<file path="config.mk">
export PLATFORM = asap7
export DESIGN_NAME = return_addr_stack
export DESIGN_NICKNAME = d
export VERILOG_FILES = /design/src/rtl/mips_pkg.sv /design/src/rtl/ras_mem.sv /design/src/rtl/return_addr_stack.sv
export SDC_FILE = /design/constraint.sdc
export NUM_CORES = 1
export LEC_CHECK = 0
export BUFFER_PORTS_ARGS = -buffer_cell BUFx2_ASAP7_75t_R
export CORE_MARGIN = 2
export CORE_UTILIZATION = 50
export CORNER = TC
export DETAILED_ROUTE_END_ITERATION = 10
export HOLD_SLACK_MARGIN = 12.0
export PLACE_DENSITY = 0.78
export SLEW_MARGIN = 20
export SYNTH_ARGS = -nofsm -noshare
export SYNTH_HDL_FRONTEND = slang
export SYNTH_SLANG_ARGS = --single-unit
</file>
<file path="constraint.sdc">
# times in ps, capacitances in fF
create_clock -name clk -period 340 [get_ports clk]
set_input_delay 17 -clock clk [delete_from_list [all_inputs] [get_ports clk]]
set_output_delay 17 -clock clk [all_outputs]
set_load 2 [all_outputs]
</file>
<file path="src/rtl/mips_pkg.sv">
// Shared Mini-MIPS definitions: instruction field constants used by the
// jump path, the default address width, and the RAS operation decode.
package mips_pkg;

    // Primary opcodes relevant to call/return handling
    localparam logic [5:0] OPC_SPECIAL = 6'b000000;
    localparam logic [5:0] OPC_J       = 6'b000010;
    localparam logic [5:0] OPC_JAL     = 6'b000011;

    // SPECIAL funct code for jr
    localparam logic [5:0] FN_JR       = 6'b001000;

    // Default address width for the fetch path
    localparam int MIPS_AW = 32;

    // What the return-address stack does in a given cycle
    typedef enum logic [1:0] {
        RAS_IDLE    = 2'b00,
        RAS_PUSH    = 2'b01,
        RAS_POP     = 2'b10,
        RAS_REPLACE = 2'b11   // push and pop retire together
    } ras_op_e;

    // Collapse the two retire strobes into one operation code
    function automatic ras_op_e ras_decode(input logic push, input logic pop);
        ras_op_e op;
        case ({pop, push})
            2'b01:   op = RAS_PUSH;
            2'b10:   op = RAS_POP;
            2'b11:   op = RAS_REPLACE;
            default: op = RAS_IDLE;
        endcase
        return op;
    endfunction

endpackage

</file>
<file path="src/rtl/ras_mem.sv">
// Storage for the return-address stack: DEPTH x AW registers, one write
// port, one asynchronous read port. Contents are deliberately not reset;
// the owner masks stale data using its occupancy count.
module ras_mem
    import mips_pkg::*;
#(
    parameter int DEPTH = 8,
    parameter int AW    = MIPS_AW,
    parameter int PW    = $clog2(DEPTH)
) (
    input  logic          clk,
    input  logic          we_i,
    input  logic [PW-1:0] waddr_i,
    input  logic [AW-1:0] wdata_i,
    input  logic [PW-1:0] raddr_i,
    output logic [AW-1:0] rdata_o
);

    logic [AW-1:0] mem_q [DEPTH];

    // Single write port, no reset on the array contents
    always_ff @(posedge clk) begin
        if (we_i) begin
            mem_q[waddr_i] <= wdata_i;
        end
    end

    assign rdata_o = mem_q[raddr_i];

endmodule

</file>
<file path="src/rtl/return_addr_stack.sv">
// Return-address stack for the Mini-MIPS fetch path. jal pushes its link
// address; jr pops, and the popped top is checked against the real target
// so a one-cycle mispredict pulse can be raised on the following cycle.
module return_addr_stack
    import mips_pkg::*;
#(
    parameter int DEPTH = 8,
    parameter int AW    = MIPS_AW
) (
    input  logic          clk,
    input  logic          rst,
    input  logic          push_en,
    input  logic [AW-1:0] push_addr,
    input  logic          pop_en,
    input  logic [AW-1:0] pop_actual,
    output logic          top_valid,
    output logic [AW-1:0] top_addr,
    output logic          mispredict,
    output logic          overflow,
    output logic          underflow
);

    localparam int PW = $clog2(DEPTH);
    localparam int CW = PW + 1;           // count spans 0..DEPTH inclusive

    logic [PW-1:0] ptr_q, ptr_d;          // next free slot
    logic [CW-1:0] count_q, count_d;
    logic          misp_q, misp_d;
    logic          ovf_q, ovf_d;
    logic          unf_q, unf_d;

    logic [PW-1:0] top_idx;
    logic [AW-1:0] rd_data;
    logic          empty;
    logic          full;
    logic          wr_en;
    logic [PW-1:0] wr_addr;
    ras_op_e       op;

    assign op      = ras_decode(push_en, pop_en);
    assign empty   = (count_q == '0);
    assign full    = (count_q == CW'(DEPTH));
    assign top_idx = ptr_q - PW'(1);

    // A same-cycle push+pop on a non-empty stack overwrites the top in place;
    // every other push (including push+pop on empty) lands in the free slot.
    // Writes are suppressed while reset is held so the edge is fully ignored.
    assign wr_en   = push_en & ~rst;
    assign wr_addr = (op == RAS_REPLACE && !empty) ? top_idx : ptr_q;

    ras_mem #(
        .DEPTH (DEPTH),
        .AW    (AW),
        .PW    (PW)
    ) u_mem (
        .clk     (clk),
        .we_i    (wr_en),
        .waddr_i (wr_addr),
        .wdata_i (push_addr),
        .raddr_i (top_idx),
        .rdata_o (rd_data)
    );

    // Outputs depend on registered state only; stale memory is hidden when empty
    assign top_valid  = ~empty;
    assign top_addr   = empty ? '0 : rd_data;
    assign mispredict = misp_q;
    assign overflow   = ovf_q;
    assign underflow  = unf_q;

    // Next-state for pointer, count, sticky flags and the prediction check
    always_comb begin
        ptr_d   = ptr_q;
        count_d = count_q;
        ovf_d   = ovf_q;
        unf_d   = unf_q;
        misp_d  = 1'b0;
        case (op)
            RAS_PUSH: begin
                ptr_d = ptr_q + PW'(1);
                if (full) begin
                    ovf_d = 1'b1;             // oldest entry silently lost
                end else begin
                    count_d = count_q + CW'(1);
                end
            end
            RAS_POP: begin
                if (empty) begin
                    unf_d  = 1'b1;
                    misp_d = 1'b1;
                end else begin
                    ptr_d   = top_idx;
                    count_d = count_q - CW'(1);
                    misp_d  = (rd_data != pop_actual);
                end
            end
            RAS_REPLACE: begin
                if (empty) begin
                    // Empty pop then push: the push still takes effect
                    unf_d   = 1'b1;
                    misp_d  = 1'b1;
                    ptr_d   = ptr_q + PW'(1);
                    count_d = CW'(1);
                end else begin
                    misp_d = (rd_data != pop_actual);   // checked against old top
                end
            end
            default: begin
            end
        endcase
    end

    // State registers with asynchronous clear
    always_ff @(posedge clk or posedge rst) begin
        if (rst) begin
            ptr_q   <= '0;
            count_q <= '0;
            misp_q  <= 1'b0;
            ovf_q   <= 1'b0;
            unf_q   <= 1'b0;
        end else begin
            ptr_q   <= ptr_d;
            count_q <= count_d;
            misp_q  <= misp_d;
            ovf_q   <= ovf_d;
            unf_q   <= unf_d;
        end
    end

endmodule

</file>
---- Word level (Yosys, flattened, before mapping) ----
Memory sizes are Yosys's and may differ from the RTL's.
Index checks and enable logic that the tools add are counted.
word-level totals
  bits in registers ....................... 10
  input port bits ......................... 68
  output and inout port bits .............. 36
  memories kept ........................... 1
  word-level logic and storage cells ...... 47
  bits in writable memories ............... 256
operators by class
  reduce and logical (&&, ||, !) cells .... 9
  eq/ne operators ......................... 11
  bitwise logic cells ..................... 3
  multiplexer cells ....................... 14
  add/subtract/negate cells ............... 4
memory list
  memory       depth  width  rd ports  clocked after Yosys merged registers in  wr ports  line           source
  u_mem.mem_q  8      32     1         0                                        1         ras_mem.sv:19  logic [AW-1:0] mem_q [DEPTH];
operators by type and width
  kind                                                                count
  32-bit 2-to-1 mux                                                   1
  32-bit != test                                                      1
  4-bit 2-to-1 mux                                                    3
  4-bit one-hot mux with 3 select lines                               1
  3-bit 2-to-1 mux                                                    3
  3-bit one-hot mux with 3 select lines                               1
  2-bit == test, second input constant                                4
  2-bit != test, second input constant                                3
  2-bit one-hot mux with 3 select lines                               1
  4-bit by 1-bit adder with 4-bit output, second input constant       1
  2-bit by 1-bit == test with 1-bit output, second input constant     2
  4-bit == test, second input constant                                1
  4-bit zero test                                                     1
  1-bit 2-to-1 mux                                                    4
  2-bit AND reduction                                                 2
  4-bit AND reduction                                                 1
  4-bit by 1-bit subtractor with 4-bit output, second input constant  1
  3-bit by 1-bit adder with 3-bit output, second input constant       1
  3-bit AND reduction                                                 1
  3-bit nonzero test                                                  1
  3-bit by 1-bit subtractor with 3-bit output, second input constant  1
  1-bit NOT                                                           2
  2-bit OR reduction                                                  1
  1-bit AND                                                           1
  2 further kinds                                                     2

---- Longest topological paths before layout ----
Gate-level depths: netlist (run 1).
  depth after elaboration ................. 5
  gate-level depth with buffers ........... 11
  gate-level depth less buffers ........... 9

---- Hierarchy ----
From an unflattened synthesis (run 1), not the netlist that was laid out.
second synthesis, totals
  cell total of the unflattened synthesis .. 1453
  area total of the unflattened synthesis .. 185.910 um2
by module, submodules not included
  module             sequential area each (um2)  instances  cells each  area an instance (um2)
  ras_mem            74.650                      1          1299        166.460
  return_addr_stack  3.791                       1          154         19.450

---- Worst setup path after synthesis (run 1) ----
Ideal clock, no wire load.
  path kind ............................... reg-to-reg
  from .................................... register count_q[0]
  to ...................................... memory u_mem.mem_q[0][10] in the netlist's numbering
  slack ................................... -46.6 ps
  buffers on the path ..................... 2
  clock period less this slack ............ 386.6 ps
  arrival time ............................ 366.6 ps
  stages on the path, launching flop included .. 11
  library setup time ...................... 20.0 ps
  cells stage by stage .................... DFFASRHQNx1 -> AND3x1 -> AND2x2 -> INVx1 -> AND3x1 -> XNOR2x2 -> NOR2x1 -> AND3x1 -> BUFx3 -> BUFx2 -> AO21x1
on the way
  cells in the longest elaborated chain, start to end .. 4
ends and longest elaborated chain
  element                   line                      source
  start: declaration        return_addr_stack.sv:27   logic [CW-1:0] count_q, count_d;
  start signal: assignment  return_addr_stack.sv:123  count_q <= count_d;
  4-bit zero test           return_addr_stack.sv:41   assign empty = (count_q == '0);
  1-bit zero test           return_addr_stack.sv:49   assign wr_addr = (op == RAS_REPLACE && !empty) ? top_idx : ptr_q;
  1-bit logical AND         return_addr_stack.sv:49
  3-bit 2-to-1 mux          return_addr_stack.sv:49
  end: declaration          ras_mem.sv:19
Every way passes these cells.

---- Worst setup path after layout (run 1) ----
  from .................................... register ptr_q[0]
  to ...................................... output top_addr[27]
on the way
  cells in the longest elaborated chain, start to end .. 3
ends and longest elaborated chain
  element                                      line                      source
  start: declaration                           return_addr_stack.sv:26   logic [PW-1:0] ptr_q, ptr_d;
  start signal: assignment                     return_addr_stack.sv:122  ptr_q <= ptr_d;
  3-bit by 1-bit subtractor with 3-bit output  return_addr_stack.sv:43   assign top_idx = ptr_q - PW'(1);
  memory 8 x 32 bit                            n/a
  32-bit 2-to-1 mux                            return_addr_stack.sv:66   assign top_addr = empty ? '0 : rd_data;
  end: declaration                             return_addr_stack.sv:17   output logic [AW-1:0] top_addr,
Every way passes these cells.

==> impl_results.md, run 1 <==
* Largest cells by area after synthesis: DFFHQNx1, AO21x1, NOR2x1
* Root Buffer: BUFx4
* Pre-antenna DRT Iters at 4
* Port bufs at 103
* Post-route minimum period at 425 ps
* Leak at 0.213 uW
* Clock buffer count from CTS at 34
* CTS tree: done
* Worst VDD drop at 8960 uV
* Antenna diode count at 0
* Post-Route Utilization at 66.2%
* First-pass GRT wire length at 7050 um
* Max clock buf depth at 3
* Dpl hpwl at 3310 um
* Core area at 362 um^2
* Final WL at 4890 um
* Gr usage total at 10.2%
* DR vias at 14600
* Starting Density at 51.3%
* Worst skew pair latency at 94 ps
* DR iter-0 viols at 336
* HP Start: pop_actual[31]
* Max cap viols at 0
* Failing checks: setup timing
* Critical path startpoint category: flop
* RSZ-0062 raised after global routing: yes
* Fin nets at 1887
* Hold Fails Final Rpt at 0
* Final ANT Viol Nets at 0
* #FFs+latches synth at 266
* Synthesis Warnings at 1
* Fmax at 2350 MHz
* Final std cells w/o fill at 1982
* Worst EP arrival at 408 ps
* Most common cell in the synthesized netlist: AO21x1
* Worst rel slew slack at 69.5%
* Die height at 23.3 um
* Min setup slack post-route at -84.9 ps
* Total gr overflow at 0
* Sink Count at 266
* WL M2 at 1700 um
* Synthesized area at 186 um^2
* I/O pin cnt at 104
* H-tree Lvls at 2
* Row Count at 70
* Layout cell share with drive strength beyond 1 at 42.8%
* Synth area leader: DFFHQNx1
* CP endpoint kind: output port
* Fin. max-slew vios at 0
* Die area at 542 um^2
* Worst-path clk slew at 15 ps
* Critical Path Start: ptr_q[0]$_DFFE_PP0P_
* Syn avg cell area at 0.131 um^2
* WL M4 at 640 um
* Fin crit share at 125%
* Vias in the first global route at 13000
* Clk_skew at 7.28 ps
* Largest net degree at the start of global routing at 41
* Post-synth top area share at 40.2%
* Cell count after synthesis at 1420
* Reg-to-reg critical path startpoint: ptr_q[0]$_DFFE_PP0P_
* Dominant synthesized flop cell: DFFHQNx1
* Syn-to-layout area delta at 29.2%
* Crit Path Class: reg -> out
* Routed wl M3 at 2380 um
* Async SR Flop Fraction at 3.76%
* Worst-Margin Slew at 97.7 ps
* Final setup fails at 238
* GPL Wtd Cong at 0.609
* Register area share after synthesis at 42.2%
* Vias per cell at 7.37
* Most frequent cells after synthesis: AO21x1, DFFHQNx1, NOR2x1, NAND2x1, INVx1
* Class of the worst hold path: in -> reg
* Status: complete, but fails checks
* Per-cell routed wire length at 2.47 um
* Die Span X at 23.3 um
* Placed cell count at 1704
* Count of different cell masters after synthesis at 40
* DRC viols at 0
* Crit path required time at 323 ps
* CP max FO at 7
* Power per cell area at 29900 nW/um^2
[path summary, 6_finish.rpt]
kind,slack (ps),endpoint,cells past startpoint
worst max-delay path,-85,top_addr[27],9
worst min-delay path,19,mispredict$_DFF_PP0_,5
worst max register to register,-81,mispredict$_DFF_PP0_,10
worst min register to register,57,overflow$_DFFE_PP0P_,1
max in group asynchronous,296,mispredict$_DFF_PP0_,7
min in group asynchronous,20,count_q[3]$_DFFE_PP0P_,7
[power breakdown]
part           leakage, uW  switching (uW)  internal, uW
combinational        0.142            1720          2460
sequential          0.0606             399          1820
clock               0.0109             341           441
[cell type report]
type | instances | area, um^2
timing repair buffer | 457 | 46.4
clock buffer | 57 | 8.15
inverter | 85 | 3.81
clock inverter | 3 | 0.262
fill | 1661 | 122
multi-input combinational | 964 | 98.4
tie | 10 | 0.437
tap | 140 | 4.08
sequential | 266 | 78.4
[repair_timing]
action,in CTS,in global routing
pin swaps,19,49
cloned,6,9
endpoints found under the hold margin,276,0
endpoints found under the setup margin,251,264
gates resized for setup,106,81
setup buffers,31,31
hold buffers,145,0
[critical path, stage by stage, from the launching register on]
cell,delay (ps)
DFFASRHQNx1,73
BUFx6f,33
AND2x4,25
BUFx6f,20
NAND2x2,26
BUFx6f,26
OAI22x1,12
OR5x1,47
AND2x2,28
BUFx6f,19
[cell families after synthesis]
group / after synthesis / synth area share [%]
adder cells (fa/ha/maj): 1 / 0.110
AND/OR/NAND/NOR: 487 / 23.3
flip-flops: 266 / 42.2
AO/OA/AOI/OAI: 446 / 25.0
other: 1 / 0.0235
buffers and inverters: 189 / 6.74
XOR/XNOR: 30 / 2.60
[sequential cells by signal, summed over array words and instances, names as in the netlist]
| signal | cells |
|---|---|
| count_q | 4 |
| mispredict | 1 |
| overflow | 1 |
| ptr_q | 3 |
| u_mem.mem_q | 256 |
| underflow | 1 |
[metal layers]
layer,part of all wire (%),GRT usage [%]
M4,13,2.32
M6,0,0
M2,35,23.5
M3,49,21.0
M7,0,0
M5,3.5,2.36
[per-stage QoR]
| step | cell area (um^2) | total power [uW] | setup TNS [ps] | worst slack, ps | hold WS, ps |
|---|---|---|---|---|---|
| 2_1_floorplan | 192 | 4820 | -2819 | -27.0 | 18.3 |
| 3_3_place_gp | 206 | 5640 | -4228 | -59.8 | 49.2 |
| 3_5_place_dp | 206 | 5670 | -4859 | -64.5 | 49.5 |
| 4_1_cts | 232 | 6880 | -2899 | -82.1 | 17.8 |
| 5_1_grt | 240 | 7370 | -6823 | -92.0 | 14.7 |
| 6_report | 240 | 7180 | -4982 | -84.9 | 19.2 |
[placed cells by master, fill, tap and decap left out, drive strengths merged, types with 32 or more instances in the layout]
cell	n
NAND2	97
OR3	32
NOR2	240
OA211	53
BUF	514
AND2	61
DFFHQN	256
INV	88
AO21	257
OA21	39
Power figures use the tool's default switching activity.
==> run 2: changes to the inputs <==
--- a/config.mk
+++ b/config.mk
@@ -11,7 +11,7 @@
 export CORNER = TC
 export DETAILED_ROUTE_END_ITERATION = 10
 export HOLD_SLACK_MARGIN = 12.0
-export PLACE_DENSITY = 0.78
+export PLACE_DENSITY = 0.75
 export SLEW_MARGIN = 20
 export SYNTH_ARGS = -nofsm -noshare
 export SYNTH_HDL_FRONTEND = slang
==> constraint.sdc (replaced) <==
# times in ps, capacitances in fF
create_clock -name clk -period 450 [get_ports clk]
set_input_delay 22.5 -clock clk [delete_from_list [all_inputs] [get_ports clk]]
set_output_delay 22.5 -clock clk [all_outputs]
set_load 2 [all_outputs]
==> run 2 against run 1 <==
Compared with the run above: the flow now finishes without violations; combinational power shrank 40%; clock power decreased by 27%; sequential share of layout area rose by 3.3 points; critical path depth decreased by 2; register-to-register slack better by 91 ps; hold slack got worse by 0.68 ps; global-route usage about the same.
==> impl_results.md, run 2 (synthesis gave the netlist of run 1 again) <==
* Post-Route Utilization at 60.1%
* Clk_skew at 7.82 ps
* Crit Path Class: reg -> out
* First-pass GRT wire length at 7040 um
* NetSw at 1710 uW
* I/O pin cnt at 104
* Fin. max-slew vios at 0
* Leak at 0.173 uW
* GPL Wtd Cong at 0.597
* Crit path required time at 428 ps
* Hold EP: mispredict$_DFF_PP0_
* Pre-antenna DRT Iters at 4
* Layout cell share with drive strength beyond 1 at 36.3%
* Worst-Margin Slew at 108 ps
* Gr usage total at 10.2%
* Root Buffer: BUFx4
* Pint at 3030 uW
* Total gr overflow at 0
* Port bufs at 103
* Buf/Inv on CP at 2
* Reg with most FFs: u_mem.mem_q
* Antenna diode count at 0
* Syn-to-layout area delta at 17.2%
* Critical path startpoint category: flop
* Cells on worst reg2reg path at 11
* Register share of total power at 34.9%
* DRC viols at 0
* Status: finished clean
* Hold Fails Final Rpt at 0
* Die area at 542 um^2
* Worst-path clk slew at 17 ps
* H-tree Lvls at 1
* CTS tree: done
* Class of the worst hold path: in -> reg
* Sink Count at 266
* Core area at 362 um^2
* Largest net degree at the start of global routing at 65
* DR vias at 14100
* Dpl hpwl at 3110 um
* Final ANT Viol Nets at 0
* Vias per cell at 7.55
* Row Count at 70
* Worst EP arrival at 426 ps
* DR iter-0 viols at 242
* Crit path max-delay cell type: DFFASRHQNx1
* Commonest non-fill, non-tap cell in the layout: BUFx2
* Vias in the first global route at 12500
* Worst rel slew slack at 66.2%
* Max cap viols at 0
* Power per cell area at 21800 nW/um^2
* CP endpoint kind: output port
* WHS Path Cells at 5
* Final WL at 4790 um
* HP Start: pop_actual[26]
* Worst skew pair latency at 105 ps
* Final std cells w/o fill at 1865
* Fin nets at 1771
* Reg-to-reg critical path startpoint: count_q[1]$_DFFE_PP0P_
* Worst reg2reg endpoint: u_mem.mem_q[0][4]$_DFFE_PP_
* Clock power frac at 12.1%
* Final setup fails at 0
* Critical path's top delay family: compound AO/OA/AOI/OAI gates
* Regs by FF count: u_mem.mem_q: 256 flops, count_q: 4 flops, ptr_q: 3 flops
* Starting Density at 51.3%
* Max clock buf depth at 3
* Fmax at 2230 MHz
* Combinational power share at 53.0%
* CP max FO at 7
* Sw Share at 36.1%
* Flop2flop setup slack at 9 ps
* Fin crit share at 99.6%
* Most frequent cells in the layout: BUFx2, DFFHQNx1, AO21x1, NOR2x1, NAND2x1
* Die Span X at 23.3 um
* Largest register FFs at 256
* Critical Path, Cell by Cell: OR2x2, BUFx3, OA22x2, OA211x2, AOI22x1, AND2x2, BUFx2
* CP peak stage delay at 86 ps
* Die height at 23.3 um
* Per-cell routed wire length at 2.57 um
* Clock buffer count from CTS at 31
* Placed cell count at 1611
* Post-route minimum period at 448 ps
* RSZ-0062 raised after global routing: yes
* Worst VDD drop at 5920 uV
[run 2: cell count changes in the layout (fill, tap and decap cells not counted), moves of 12 or more]
cell / change
NOR2x1: +34
NOR2x2: -34
BUFx12f: -19
BUFx3: -89
BUFx2: +66
BUFx6f: -59
BUFx4f: -12
[run 2: worst max-delay path by stage]
| stage | start | to | depth (start not counted) |
|---|---|---|---|
| 2_1_floorplan | count_q[0]$_DFFE_PP0P_ | u_mem.mem_q[0][10]$_DFFE_PP_ | 10 |
| 3_3_place_gp | ptr_q[1]$_DFFE_PP0P_ | mispredict$_DFF_PP0_ | 8 |
| 3_5_place_dp | ptr_q[1]$_DFFE_PP0P_ | mispredict$_DFF_PP0_ | 8 |
| 4_1_cts | ptr_q[0]$_DFFE_PP0P_ | top_addr[7] | 7 |
| 5_1_grt | ptr_q[0]$_DFFE_PP0P_ | top_addr[18] | 7 |
| 6_report | ptr_q[0]$_DFFE_PP0P_ | top_addr[18] | 7 |
[run 2: stage by stage]
step | instance area [um^2] | setup WS [ps] | hold WS, ps | TNS, ps | power, uW
finish | 218 | 1.70 | 18.5 | 0 | 4740
CTS | 216 | 0.0402 | 12.0 | 0 | 4650
detailed placement | 194 | 23.3 | 46.4 | 0 | 4000
floorplan | 186 | 63.4 | 23.8 | 0 | 3570
global route | 218 | -10.8 | 13.8 | -50.3 | 4880
global placement | 194 | 28.0 | 46.6 | 0 | 3980
[run 2: repair_timing]
action / in CTS / in global routing
hold buffers: 180 / 4
pin swaps: 0 / 4
cloned: 1 / 3
setup buffers: 3 / 7
endpoints found under the hold margin: 276 / 1
gates resized for setup: 12 / 22
setup endpoints to repair: 20 / 25
[run 2: layer usage]
| metal | wire length, um | global-route usage [%] | vias up |
|---|---|---|---|
| M7 | 0 | 0 | - |
| M6 | 1 | 0 | 2 |
| M1 | - | - | 5352 |
| M5 | 167 | 2.01 | 6 |
| M3 | 2340 | 21.6 | 1006 |
| M2 | 1650 | 22.8 | 7570 |
| M4 | 634 | 2.76 | 139 |
[run 2: layout make-up]
| type | instances | area, um^2 |
|---|---|---|
| flip-flops and latches | 266 | 78.4 |
| clock buffers | 55 | 7.95 |
| repair buffers | 344 | 27.8 |
| tie cells | 10 | 0.437 |
| fillers | 1855 | 145 |
| multi-input cells | 964 | 95.2 |
| well taps | 140 | 4.08 |
| inverters | 85 | 3.78 |
| clock inverters | 1 | 0.0729 |
[run 2: power groups by stage]
stage / combinational [uW] / sequential (uW) / clock [uW]
2_1_floorplan: 1920 / 1650 / 0
3_3_place_gp: 2310 / 1680 / 0
3_5_place_dp: 2320 / 1680 / 0
4_1_cts: 2430 / 1650 / 572
5_1_grt: 2610 / 1670 / 597
6_report: 2520 / 1660 / 572
[run 2: tightest hold or removal path, cell delays in order]
cell and delay [ps]:
BUFx2 14, XNOR2x2 23, OR3x1 15, OR5x1 19
OA31x2 25
==> run 3: changes to the inputs <==
--- a/config.mk
+++ b/config.mk
@@ -6,12 +6,14 @@
 export NUM_CORES = 1
 export LEC_CHECK = 0
 export BUFFER_PORTS_ARGS = -buffer_cell BUFx2_ASAP7_75t_R
+export CELL_PAD_IN_SITES_DETAIL_PLACEMENT = 0
+export CELL_PAD_IN_SITES_GLOBAL_PLACEMENT = 2
 export CORE_MARGIN = 2
-export CORE_UTILIZATION = 50
+export CORE_UTILIZATION = 40
 export CORNER = TC
 export DETAILED_ROUTE_END_ITERATION = 10
 export HOLD_SLACK_MARGIN = 12.0
-export PLACE_DENSITY = 0.75
+export PLACE_DENSITY = 0.86
 export SLEW_MARGIN = 20
 export SYNTH_ARGS = -nofsm -noshare
 export SYNTH_HDL_FRONTEND = slang
==> run 3 against run 2 <==
Compared with the run above: critical path depth is the same; core utilization shrank 14 points; clock power shrank 7.7%; power shrank 1.9%; maximum frequency grew 1.3%; combinational power shrank 2%; sequential share of layout area grew 1.0 points; wire length grew 2.8%; cell count shrank 3.5%; critical endpoint is now top_addr[14]; largest cell class unchanged; largest power group unchanged.
==> impl_results.md, run 3 (synthesis gave the netlist of run 1 again) <==
* Port bufs at 103
* Class of the worst hold path: in -> reg
* Pre-antenna DRT Iters at 4
* Die height at 25.5 um
* Clock power frac at 11.4%
* Crit path required time at 428 ps
* Clock buffer count from CTS at 16
* First-pass GRT wire length at 7110 um
* DRC viols at 0
* Sink Count at 266
* Die area at 653 um^2
* Fin nets at 1700
* Worst EP arrival at 420 ps
* Clk_skew at 8.40 ps
* Routed wl M3 at 2370 um
* Critical path startpoint category: flop
* GPL Wtd Cong at 0.614
* Final WL at 4920 um
* Max cap viols at 0
* Crit path max-delay cell type: DFFASRHQNx1
* Syn-to-layout area delta at 14.0%
* Worst skew pair latency at 87 ps
* Max clock buf depth at 3
* DR vias at 13500
* Worst-path clk slew at 20 ps
* Total gr overflow at 0
* RSZ-0062 raised after global routing: yes
* Reg with most FFs: u_mem.mem_q
* Combinational power share at 53.1%
* Worst VDD drop at 8980 uV
* Total power at 4650 uW
* CP peak stage delay at 81 ps
* Antenna diode count at 0
* Fin. max-slew vios at 0
* Min setup slack post-route at 7.28 ps
* Status: finished clean
* Dpl hpwl at 3300 um
* Post-Route Utilization at 46.2%
* Hold Fails Final Rpt at 0
* Final ANT Viol Nets at 0
* NetSw at 1700 uW
* CP endpoint kind: output port
* Post-route minimum period at 443 ps
* H-tree Lvls at 1
* Worst rel slew slack at 55.0%
* Crit Path Class: reg -> out
* Final setup fails at 0
* Row Count at 79
* WL M4 at 387 um
* Pint at 2960 uW
* DR iter-0 viols at 315
* Critical Path, Cell by Cell: INVx2, BUFx6f, OA211x2, AO221x1, OA21x2, AND2x2, BUFx2
* Fin crit share at 98.4%
* Cells on worst reg2reg path at 11
* Per-cell routed wire length at 2.74 um
* Critical path's top delay family: compound AO/OA/AOI/OAI gates
* WL M2 at 1980 um
* Most frequent cells in the layout: AO21x1, DFFHQNx1, BUFx2, NOR2x1, NAND2x1
* I/O pin cnt at 104
* Largest register FFs at 256
* CP max FO at 25
* Reg-to-reg critical path startpoint: count_q[1]$_DFFE_PP0P_
* Worst reg2reg endpoint: u_mem.mem_q[6][20]$_DFFE_PP_
* Critical Path Start: ptr_q[1]$_DFFE_PP0P_
* Fmax at 2260 MHz
* Pre-CTS setup slack at 14.7 ps
* Hold EP: u_mem.mem_q[2][4]$_DFFE_PP_
* Vias per cell at 7.50
* Layout cell share with drive strength beyond 1 at 32.7%
* Filler instances at 2330
* Die Span X at 25.5 um
* Gr usage total at 8.67%
* Root Buffer: BUFx8
* CTS tree: done
* Flop2flop setup slack at 13 ps
* Leak at 0.167 uW
* WHS Path Cells at 5
* Sw Share at 36.5%
* Core area at 458 um^2
* Power per cell area at 22000 nW/um^2
* Regs by FF count: u_mem.mem_q: 256 flops, count_q: 4 flops, ptr_q: 3 flops
* WHS at 18.6 ps
* Register share of total power at 35.5%
* Starting Density at 40.5%
* HP Start: push_addr[4]
* Worst-Margin Slew at 144 ps
* Vias in the first global route at 11900
* Buf/Inv on CP at 3
* Largest net degree at the start of global routing at 99
[run 3: cell types whose count changed in the layout (fill, tap and decap cells not counted), moves of 3 or more]
| cell | delta |
|---|---|
| BUFx4f | -11 |
| NAND2x1 | +3 |
| BUFx4 | -6 |
| BUFx2 | -47 |
| BUFx6f | +4 |
| BUFx8 | -25 |
| NAND2x2 | -3 |
| BUFx3 | -9 |
| BUFx10 | -3 |
| BUFx16f | +14 |
[run 3: final cells by class]
class | count | area, um^2 | share of cell area, %
clock inverter | 1 | 0.0729 | 0.0344
sequential | 266 | 78.4 | 37.0
timing repair buffer | 288 | 23.4 | 11.1
inverter | 85 | 3.76 | 1.78
multi-input combinational | 964 | 94.8 | 44.8
clock buffer | 27 | 6.23 | 2.94
tap | 158 | 4.61 | 2.18
tie | 10 | 0.437 | 0.207
[run 3: worst min-delay path, cell delays in order]
cell	delay (ps)
BUFx2	15
BUFx2	17
BUFx2	17
BUFx2	25
AO21x1	24
[run 3: how the worst max path moves through the flow]
stage | to | slack [ps] | cells past startpoint
4_1_cts | top_addr[6] | 10 | 8
5_1_grt | top_addr[14] | -1 | 7
3_3_place_gp | mispredict$_DFF_PP0_ | 11 | 8
3_5_place_dp | mispredict$_DFF_PP0_ | 15 | 8
6_report | top_addr[14] | 7 | 7
2_1_floorplan | u_mem.mem_q[0][10]$_DFFE_PP_ | 63 | 10
[run 3: what timing repair did]
item / in CTS / in global routing
gates resized for setup: 0 / 3
hold buffers: 139 / 0
pin swaps: 0 / 1
gates cloned: 0 / 2
setup buffers: 2 / 3
setup endpoints to repair: 2 / 5
endpoints found under the hold margin: 274 / 0
[run 3: per-stage QoR]
| step | TNS (ps) | std cells | instance area, um^2 |
|---|---|---|---|
| detailed placement | 0 | 1625 | 194 |
| floorplan | 0 | 1429 | 186 |
| finish | 0 | 1799 | 212 |
| global placement | 0 | 1625 | 194 |
| CTS | 0 | 1794 | 211 |
| global route | -1.07 | 1799 | 212 |
[run 3: power groups by stage]
stage / clock, uW / sequential, uW / combinational (uW)
floorplan: 0 / 1650 / 1920
global placement: 0 / 1680 / 2350
detailed placement: 0 / 1680 / 2360
CTS: 532 / 1650 / 2440
global route: 553 / 1670 / 2570
finish: 528 / 1650 / 2470
[run 3: layer usage]
layer / GRT usage [%] / vias to the layer above / part of all wire, %
M2: 20.4 / 7530 / 40
M7: 0 / - / 0
M1: - / 5197 / -
M3: 17.8 / 669 / 48
M4: 1.79 / 105 / 7.9
M5: 2.07 / 0 / 3.8
M6: 0 / 0 / 0
